### src/rtl/stopwatch_pkg.sv
`default_nettype none
// ============================================================================
//  Package   : stopwatch_pkg
//  Purpose   : Shared BCD digit type, digit limits and packed time record.
//  Revision  : 1.0  initial release
// ============================================================================
package stopwatch_pkg;

    typedef logic [3:0] bcd_t;

    localparam bcd_t DIGIT_MAX = 4'd9;
    localparam bcd_t TENS_MAX  = 4'd5;

    typedef struct packed {
        bcd_t min_tens;
        bcd_t min_ones;
        bcd_t sec_tens;
        bcd_t sec_ones;
        bcd_t cs_tens;
        bcd_t cs_ones;
    } sw_time_t;

endpackage
`default_nettype wire

### src/rtl/bcd_digit_counter.sv
`default_nettype none
// ============================================================================
//  Module    : bcd_digit_counter
//  Purpose   : One BCD digit that counts 0..limit and carries when wrapping.
//  Revision  : 1.0  initial release
// ============================================================================
module bcd_digit_counter
    import stopwatch_pkg::*;
(
    input  logic i_clk,
    input  logic i_rst,
    input  logic i_inc,
    input  logic i_clr,
    input  bcd_t i_limit,
    output bcd_t o_digit,
    output logic o_carry
);

    bcd_t r_digit;
    logic w_at_limit;

    // ">=" keeps any out-of-range value from surviving past one increment
    assign w_at_limit = (r_digit >= i_limit);
    assign o_carry    = i_inc && w_at_limit;
    assign o_digit    = r_digit;

    always_ff @(posedge i_clk or posedge i_rst) begin
        if (i_rst) begin
            r_digit <= '0;
        end else if (i_clr) begin
            r_digit <= '0;
        end else if (i_inc) begin
            r_digit <= w_at_limit ? '0 : r_digit + 4'd1;
        end
    end

endmodule
`default_nettype wire

### src/rtl/stopwatch_time_counter.sv
`default_nettype none
// ============================================================================
//  Module    : stopwatch_time_counter
//  Purpose   : MM:SS.CC stopwatch counting 10 ms base-tick edges, with lap hold.
//  Revision  : 1.0  initial release
// ============================================================================
module stopwatch_time_counter
    import stopwatch_pkg::*;
(
    input  logic       i_sclk,
    input  logic       i_reset,
    input  logic       i_base_tick,
    input  logic       i_start_stop,
    input  logic       i_clear,
    input  logic       i_lap,
    output logic       o_timerenb,
    output logic [3:0] o_cs_tens,
    output logic [3:0] o_cs_ones,
    output logic [3:0] o_sec_tens,
    output logic [3:0] o_sec_ones,
    output logic [3:0] o_min_tens,
    output logic [3:0] o_min_ones,
    output logic       o_lap_active,
    output logic       o_rollover
);

    logic     r_tick_q;
    logic     r_run;
    logic     r_lap_active;
    logic     r_rollover;
    sw_time_t r_lap;

    logic     w_tick_evt;
    logic     w_inc;
    logic     w_c_cs_ones, w_c_cs_tens, w_c_sec_ones;
    logic     w_c_sec_tens, w_c_min_ones, w_c_min_tens;
    bcd_t     w_cs_ones, w_cs_tens, w_sec_ones;
    bcd_t     w_sec_tens, w_min_ones, w_min_tens;
    sw_time_t w_count;
    sw_time_t w_display;

    assign w_tick_evt = (i_base_tick != r_tick_q);
    assign w_inc      = w_tick_evt && r_run;

    bcd_digit_counter u_cs_ones (
        .i_clk(i_sclk), .i_rst(i_reset), .i_inc(w_inc), .i_clr(i_clear),
        .i_limit(DIGIT_MAX), .o_digit(w_cs_ones), .o_carry(w_c_cs_ones)
    );
    bcd_digit_counter u_cs_tens (
        .i_clk(i_sclk), .i_rst(i_reset), .i_inc(w_c_cs_ones), .i_clr(i_clear),
        .i_limit(DIGIT_MAX), .o_digit(w_cs_tens), .o_carry(w_c_cs_tens)
    );
    bcd_digit_counter u_sec_ones (
        .i_clk(i_sclk), .i_rst(i_reset), .i_inc(w_c_cs_tens), .i_clr(i_clear),
        .i_limit(DIGIT_MAX), .o_digit(w_sec_ones), .o_carry(w_c_sec_ones)
    );
    bcd_digit_counter u_sec_tens (
        .i_clk(i_sclk), .i_rst(i_reset), .i_inc(w_c_sec_ones), .i_clr(i_clear),
        .i_limit(TENS_MAX), .o_digit(w_sec_tens), .o_carry(w_c_sec_tens)
    );
    bcd_digit_counter u_min_ones (
        .i_clk(i_sclk), .i_rst(i_reset), .i_inc(w_c_sec_tens), .i_clr(i_clear),
        .i_limit(DIGIT_MAX), .o_digit(w_min_ones), .o_carry(w_c_min_ones)
    );
    bcd_digit_counter u_min_tens (
        .i_clk(i_sclk), .i_rst(i_reset), .i_inc(w_c_min_ones), .i_clr(i_clear),
        .i_limit(TENS_MAX), .o_digit(w_min_tens), .o_carry(w_c_min_tens)
    );

    assign w_count = {w_min_tens, w_min_ones, w_sec_tens,
                      w_sec_ones, w_cs_tens, w_cs_ones};

    // Lap capture samples the registered count, i.e. the pre-increment time
    always_ff @(posedge i_sclk or posedge i_reset) begin
        if (i_reset) begin
            r_tick_q     <= 1'b0;
            r_run        <= 1'b0;
            r_lap_active <= 1'b0;
            r_rollover   <= 1'b0;
            r_lap        <= '0;
        end else begin
            r_tick_q   <= i_base_tick;
            r_rollover <= w_c_min_tens && !i_clear;
            if (i_start_stop) begin
                r_run <= ~r_run;
            end
            if (i_clear) begin
                r_lap        <= '0;
                r_lap_active <= 1'b0;
            end else if (i_lap) begin
                if (!r_lap_active) begin
                    r_lap        <= w_count;
                    r_lap_active <= 1'b1;
                end else begin
                    r_lap_active <= 1'b0;
                end
            end
        end
    end

    assign w_display    = r_lap_active ? r_lap : w_count;
    assign o_cs_ones    = w_display.cs_ones;
    assign o_cs_tens    = w_display.cs_tens;
    assign o_sec_ones   = w_display.sec_ones;
    assign o_sec_tens   = w_display.sec_tens;
    assign o_min_ones   = w_display.min_ones;
    assign o_min_tens   = w_display.min_tens;
    assign o_timerenb   = r_run;
    assign o_lap_active = r_lap_active;
    assign o_rollover   = r_rollover;

endmodule
`default_nettype wire

### config.mk
export PLATFORM = asap7
export DESIGN_NAME = stopwatch_time_counter
export DESIGN_NICKNAME = d
export VERILOG_FILES = /design/src/rtl/stopwatch_pkg.sv /design/src/rtl/bcd_digit_counter.sv /design/src/rtl/stopwatch_time_counter.sv
export SDC_FILE = /design/constraint.sdc
export NUM_CORES = 1
export LEC_CHECK = 0
export ABC_AREA = 1
export ABC_CLOCK_PERIOD_IN_PS = 760
export BUFFER_PORTS_ARGS = -buffer_cell BUFx3_ASAP7_75t_R
export CAP_MARGIN = 20
export CORE_ASPECT_RATIO = 1.25
export CORE_MARGIN = 2.5
export CORE_UTILIZATION = 65
export CORNER = WC
export CTS_BUF_LIST = BUFx4_ASAP7_75t_R
export DETAILED_ROUTE_END_ITERATION = 8
export GPL_TIMING_DRIVEN = 0
export HOLD_SLACK_MARGIN = 15.0
export PLACE_DENSITY = 0.88
export SYNTH_ARGS = -nofsm -noshare
export SYNTH_HDL_FRONTEND = slang
export SYNTH_SLANG_ARGS = --single-unit
### constraint.sdc
# times in ps, capacitances in fF
create_clock -name i_sclk -period 760 [get_ports i_sclk]
set_clock_uncertainty 10 [all_clocks]
set_input_delay 152 -clock i_sclk [delete_from_list [all_inputs] [get_ports i_sclk]]
set_output_delay 152 -clock i_sclk [all_outputs]
set_load 0.5 [all_outputs]
==> flow_metrics.py, run 1 <==
metrics = {
    "floorplanning": {
        "num_rows": 32,
        "die_y_um": 14.0,
        "die_w_um": 12.2,
        "fp.coreArea_um2": 61.6,
        "die-area_um2": 171,
        "start_util_pct": 68.3,
        "ios": 33,
    },
    "critical_path": {
        "regToRegSetupSlack_ps": 335,
        "worstSetupPathType": "reg2out",
        "worstReg2RegEnd": "u_sec_ones.o_digit[3]",
        "reg2regPathDepth": 8,
        "r2r-start": "r_tick_q",
        "crit_path_end_kind": "primary output",
        "cp-start-kind": "register",
        "crit_start": "o_lap_active",
        "cp.arrival_ps": 382,
        "crit_path_max_fanout": 10,
        "crit_required_ps": 598,
    },
    "drt": {
        "vias": 2921,
        "drtAntennaViolNets": 0,
        "drt_iter0_drc": 23,
        "firstDrtPassIters": 3,
        "routed_wl_um": 824,
        "drc": 0,
        "drt-wirelength-per-cell_um": 1.78,
        "viasPerCell": 6.30,
    },
    "pwr": {
        "swShare_pct": 38.4,
        "power.share.clock_pct": 21.1,
        "power_density_nw_per_um2": 2710,
        "total_power_mw": 0.135,
        "seq_power_share_pct": 41.2,
        "p_int_mw": 0.0828,
        "ir_drop_uv": 1120,
        "leakage_nw": 482,
        "p_switching_mw": 0.0519,
        "combPwrFrac_pct": 37.7,
    },
    "sta": {
        "finalSetupViolCount": 0,
        "layout_min_cycle_time_ps": 544,
        "finalCritPeriodShare_pct": 71.5,
        "slew_viol_final": 0,
        "tightest_slew_ps": 125,
        "setup_tns_ps": 0,
        "fmax_mhz": 1840,
        "rsz0062_at_grt": "false",
        "hold_violations": 0,
        "slew_headroom_pct": 61.0,
    },
    "final_layout": {
        "syn_to_final_growth_pct": 18.6,
        "final_common_cell": "INVx1",
        "fillers": 313,
        "drive_above_1_share_pct": 21.3,
        "mostFrequentLayoutCells": "INVx1, DFFASRHQNx1, TIEHIx1",
        "nets": 406,
        "insertedDiodeCount": 0,
    },
    "synthesis": {
        "syn_inst": 311,
        "synthArstFlopShare_pct": 100,
        "syn_area_per_cell_um2": 0.135,
        "ys_ff_latch": 50,
        "yosys_warnings": 1,
        "yosysUniqueCellTypes": 28,
        "ys_seq_area_share_pct": 45.0,
        "ys.flop_type": "DFFASRHQNx1",
        "synthesis.area_um2": 42.1,
    },
    "clock_tree": {
        "clock_latency_ps": 83,
        "cts_buffers": 5,
        "cts_tree": "built",
        "clockBufferDepth": 2,
        "cts_resized": 0,
        "htree_levels": 2,
        "cts_hold_buffers": 0,
        "cts.sinks": 50,
        "cts_root_buf": "BUFx4",
        "clkTransAtPathRegs_ps": 41,
        "post_cts.repair.setup_buffers": 0,
    },
    "job": {
        "maxCapViolCount": 0,
    },
    "global_route": {
        "grt_pass1_wl_mm": 1.36,
        "track_usage_pct": 6.04,
        "grt_pass1_vias": 2811,
        "grt_max_degree": 21,
        "gr-total-overflow": 0,
    },
    "hold_path": {
        "hold-path-cell-count": 1,
        "hold_path.class": "in2reg",
        "whs_endpoint": "r_tick_q",
        "min_from": "i_base_tick",
    },
    "placement": {
        "port_buffers": 31,
        "dp_hpwl_um": 654,
        "finalWeightedCongestion": 0.540,
    },
    "run_status": {
        "status": "complete, no violations",
    },
}
logic make-up after synthesis:
family / after synthesis / synth area share (%)
flops: 50 / 45.0
other cells: 1 / 0.104
buf+inv: 75 / 9.11
xor+xnor: 4 / 1.52
simple gates: 91 / 20.4
compound gates: 90 / 23.8
critical path, cell delays in order (launching register included):
cell and delay, ps:
DFFASRHQNx1 87, BUFx3 42, BUFx2 66, NOR2x1 30
AO21x1 42, BUFx3 30
power groups by stage:
stage	clock, mW	combinational [mW]	sequential [mW]
3_5_place_dp	0	0.0509	0.0570
6_report	0.0285	0.0509	0.0557
4_1_cts	0.0288	0.0511	0.0557
3_3_place_gp	0	0.0495	0.0569
2_1_floorplan	0	0.0385	0.0561
5_1_grt	0.0305	0.0539	0.0563
synth_stat cells, types with 2 or more instances:
cell type    instances  area share, %
NOR2x1              41            8.5
XNOR2x2              2           0.76
NAND2x2              2           0.69
AOI21x1             16            4.4
XOR2x2               2           0.76
BUFx2                7            1.2
OA21x2               8            1.9
DFFASRHQNx1         50             45
OR3x1                4           0.83
NOR3x1               2           0.76
AND2x2              11            2.3
AO21x1              27            5.6
BUFx3                4           0.83
NAND2x1             18            3.7
INVx1               58            6.0
OAI21x1             15            4.2
AOI211x1             2           0.83
INVx2                4           0.55
AND3x1               8            1.7
AO22x1              22            6.9
metrics by stage:
stage	std cells	area (µm²)	hold WS, ps	worst slack [ps]	util [%]
2_1_floorplan	360	44.2	69.3	328	-
3_3_place_gp	455	48.8	73.4	271	79.3
3_5_place_dp	457	49.3	74.3	268	80.0
4_1_cts	464	49.9	54.2	218	81.1
5_1_grt	464	49.9	50.8	205	81.1
6_report	464	49.9	54.2	216	81.1
sequential cells by signal, indices dropped and copies added (netlist names):
signal              count
r_lap                  24
u_cs_tens.o_digit       4
o_lap_active            1
o_rollover              1
r_tick_q                1
u_min_tens.o_digit      3
u_min_ones.o_digit      4
u_cs_ones.o_digit       4
o_timerenb              1
u_sec_tens.o_digit      3
u_sec_ones.o_digit      4
routing by layer:
metal	global-route usage (%)	wire [µm]	part of all wire, %
M2	12.0	269	33
M6	0	0	0
M5	1.25	17	2.1
M7	0	0	0
M3	13.7	448	54
M4	2.04	89	11
final cells by class:
class,count,area (µm²),area share (%)
Timing Repair Buffer,33,3.18,6.36
Clock inverter,2,0.131,0.263
Clock buffer,5,0.510,1.02
Inverter,63,2.87,5.75
Tie cell,50,2.19,4.38
Sequential cell,50,19.0,38.0
Buffer,12,0.977,1.96
Tap cell,64,1.87,3.74
Multi-Input combinational cell,185,19.3,38.6
worst max-delay path by stage:
stage / to / depth (start not counted)
6_report: o_sec_tens[2] / 5
5_1_grt: o_sec_tens[2] / 5
4_1_cts: o_sec_tens[2] / 5
3_5_place_dp: u_sec_ones.o_digit[3] / 9
3_3_place_gp: u_sec_ones.o_digit[3] / 9
2_1_floorplan: u_sec_ones.o_digit[3] / 8
Power figures use the tool's default switching activity.
==> run 2: changes to the inputs <==
--- a/config.mk
+++ b/config.mk
@@ -6,18 +6,18 @@
 export NUM_CORES = 1
 export LEC_CHECK = 0
 export ABC_AREA = 1
-export ABC_CLOCK_PERIOD_IN_PS = 760
+export ABC_CLOCK_PERIOD_IN_PS = 524
 export BUFFER_PORTS_ARGS = -buffer_cell BUFx3_ASAP7_75t_R
 export CAP_MARGIN = 20
 export CORE_ASPECT_RATIO = 1.25
 export CORE_MARGIN = 2.5
-export CORE_UTILIZATION = 65
+export CORE_UTILIZATION = 61
 export CORNER = WC
 export CTS_BUF_LIST = BUFx4_ASAP7_75t_R
 export DETAILED_ROUTE_END_ITERATION = 8
 export GPL_TIMING_DRIVEN = 0
 export HOLD_SLACK_MARGIN = 15.0
-export PLACE_DENSITY = 0.88
+export PLACE_DENSITY = 0.84
 export SYNTH_ARGS = -nofsm -noshare
 export SYNTH_HDL_FRONTEND = slang
 export SYNTH_SLANG_ARGS = --single-unit
==> constraint.sdc (replaced) <==
# times in ps, capacitances in fF
create_clock -name i_sclk -period 524 [get_ports i_sclk]
set_clock_uncertainty 10 [all_clocks]
set_input_delay 104.8 -clock i_sclk [delete_from_list [all_inputs] [get_ports i_sclk]]
set_output_delay 104.8 -clock i_sclk [all_outputs]
set_load 0.5 [all_outputs]
==> flow_metrics.py, run 2 (same netlist as run 1, synthesis figures left out) <==
metrics = {
    "critical_path": {
        "slowest_delay_ps": 86,
        "critical_path.top_delay_family": "buffers and inverters",
        "crit_slowest_cell": "DFFASRHQNx1",
        "crit_required_ps": 409,
        "cp-start-kind": "register",
        "crit_path_max_fanout": 10,
        "path_depth": 5,
        "worst_path_most_repeated_cell": "BUFx3",
        "crit_start": "o_lap_active",
        "crit_path_end_kind": "primary output",
        "reg2regPathDepth": 8,
        "cp_cell_sequence": "BUFx3 > BUFx2 > NOR2x1 > AO21x1 > BUFx3",
        "worstSetupPathType": "reg2out",
        "r2r-start": "u_cs_tens.o_digit[0]",
        "crit_buf_inv": 3,
        "cp.arrival_ps": 376,
    },
    "clock_tree": {
        "htree_levels": 2,
        "clockBufferDepth": 2,
        "cts_hold_buffers": 1,
        "cts.sinks": 50,
        "post_cts.repair.setup_buffers": 0,
        "cts_buffers": 5,
        "clkTransAtPathRegs_ps": 41,
        "cts_tree": "built",
        "clock_latency_ps": 83,
        "cts_root_buf": "BUFx4",
        "cts_resized": 0,
    },
    "run_status": {
        "status": "complete, no violations",
    },
    "sta": {
        "layout_min_cycle_time_ps": 491,
        "finalCritPeriodShare_pct": 93.6,
        "fmax_mhz": 2040,
        "tightest_slew_ps": 117,
        "slew_viol_final": 0,
        "rsz0062_at_grt": "false",
        "setup_tns_ps": 0,
        "slew_headroom_pct": 63.5,
        "hold_violations": 0,
        "finalSetupViolCount": 0,
        "hold_ws_ps": 24.9,
        "timing.final.ws_setup_ps": 33.5,
    },
    "final_layout": {
        "fin_util_pct": 76.6,
        "drive_above_1_share_pct": 21.4,
        "syn_to_final_growth_pct": 19.1,
        "final_common_cell": "INVx1",
        "largest_reg_flops": 24,
        "fin_cells": 467,
        "top_register": "r_lap",
        "insertedDiodeCount": 0,
        "mostFrequentLayoutCells": "INVx1, DFFASRHQNx1, TIEHIx1",
        "nets": 407,
    },
    "placement": {
        "dp_cells": 459,
        "dp_hpwl_um": 623,
        "finalWeightedCongestion": 0.532,
        "port_buffers": 31,
        "place_ws_ps": 84.2,
    },
    "floorplanning": {
        "die_w_um": 12.4,
        "fp.coreArea_um2": 65.4,
        "die-area_um2": 178,
        "ios": 33,
        "start_util_pct": 64.3,
        "num_rows": 33,
        "die_y_um": 14.3,
    },
    "pwr": {
        "power_density_nw_per_um2": 3950,
        "leakage_nw": 485,
        "ir_drop_uv": 1170,
    },
    "drt": {
        "viasPerCell": 6.18,
        "firstDrtPassIters": 2,
        "vias": 2884,
        "drt-wirelength-per-cell_um": 1.69,
        "drc": 0,
        "drtAntennaViolNets": 0,
        "routed_wl_um": 788,
        "drt_iter0_drc": 71,
    },
    "job": {
        "maxCapViolCount": 0,
    },
    "global_route": {
        "grt_pass1_vias": 2635,
        "grt_pass1_wl_mm": 1.28,
        "track_usage_pct": 5.51,
        "grt_max_degree": 22,
        "gr-total-overflow": 0,
    },
    "hold_path": {
        "hold_path.class": "in2async",
    },
}
run 2: changes by cell type in the layout (fill, tap and decap cells not counted):
cell	delta
INVx2	-1
INVx3	-1
BUFx4	+2
BUFx2	+1
run 2: layer usage:
layer	share of wire (%)	vias up	GRT usage [%]	wire, µm
M4	9.8	28	1.98	77
M2	34	1579	11.5	269
M6	0	0	0	0
M7	0	-	0	0
M3	54	159	11.9	425
M1	-	1118	-	-
M5	1.9	0	1.18	15
run 2: worst register-to-register path: stages, from the launching register on:
cell and delay, ps:
DFFASRHQNx1 117, NAND2x1 31, OAI21x1 33, AND2x2 40
INVx2 16, NAND2x2 49, INVx4 33, NAND2x2 33
AND2x4 32
run 2: worst paths after layout:
check                                              to  slack, ps
max in group asynchronous                   r_lap[22]        373
worst min register to register  u_sec_ones.o_digit[2]         74
min in group i_sclk                          r_tick_q         38
worst min-delay path                         r_lap[8]         25
worst max-delay path                    o_min_ones[1]         33
worst max register to register  u_sec_ones.o_digit[3]        103
run 2: cell type report:
class                           count  area, µm²
Timing Repair Buffer               34       3.25
Fill cell                         341       15.3
Multi-Input combinational cell    185       19.3
Buffer                             12      0.977
Inverter                           63       2.87
Tap cell                           66       1.92
Clock buffer                        7      0.714
Sequential cell                    50       19.0
Tie cell                           50       2.19
run 2: per-stage QoR:
| stage | area (µm²) | total power, mW |
|---|---|---|
| 6_report | 50.1 | 0.198 |
| 5_1_grt | 50.1 | 0.207 |
| 4_1_cts | 50.1 | 0.200 |
| 3_5_place_dp | 49.4 | 0.156 |
| 3_3_place_gp | 48.9 | 0.154 |
| 2_1_floorplan | 44.2 | 0.137 |
run 2: power by group:
part / switching [mW] / internal, mW / total [mW]
Combinational: 0.0381 / 0.0347 / 0.0732
Sequential: 0.00992 / 0.0708 / 0.0808
Clock: 0.0253 / 0.0188 / 0.0442
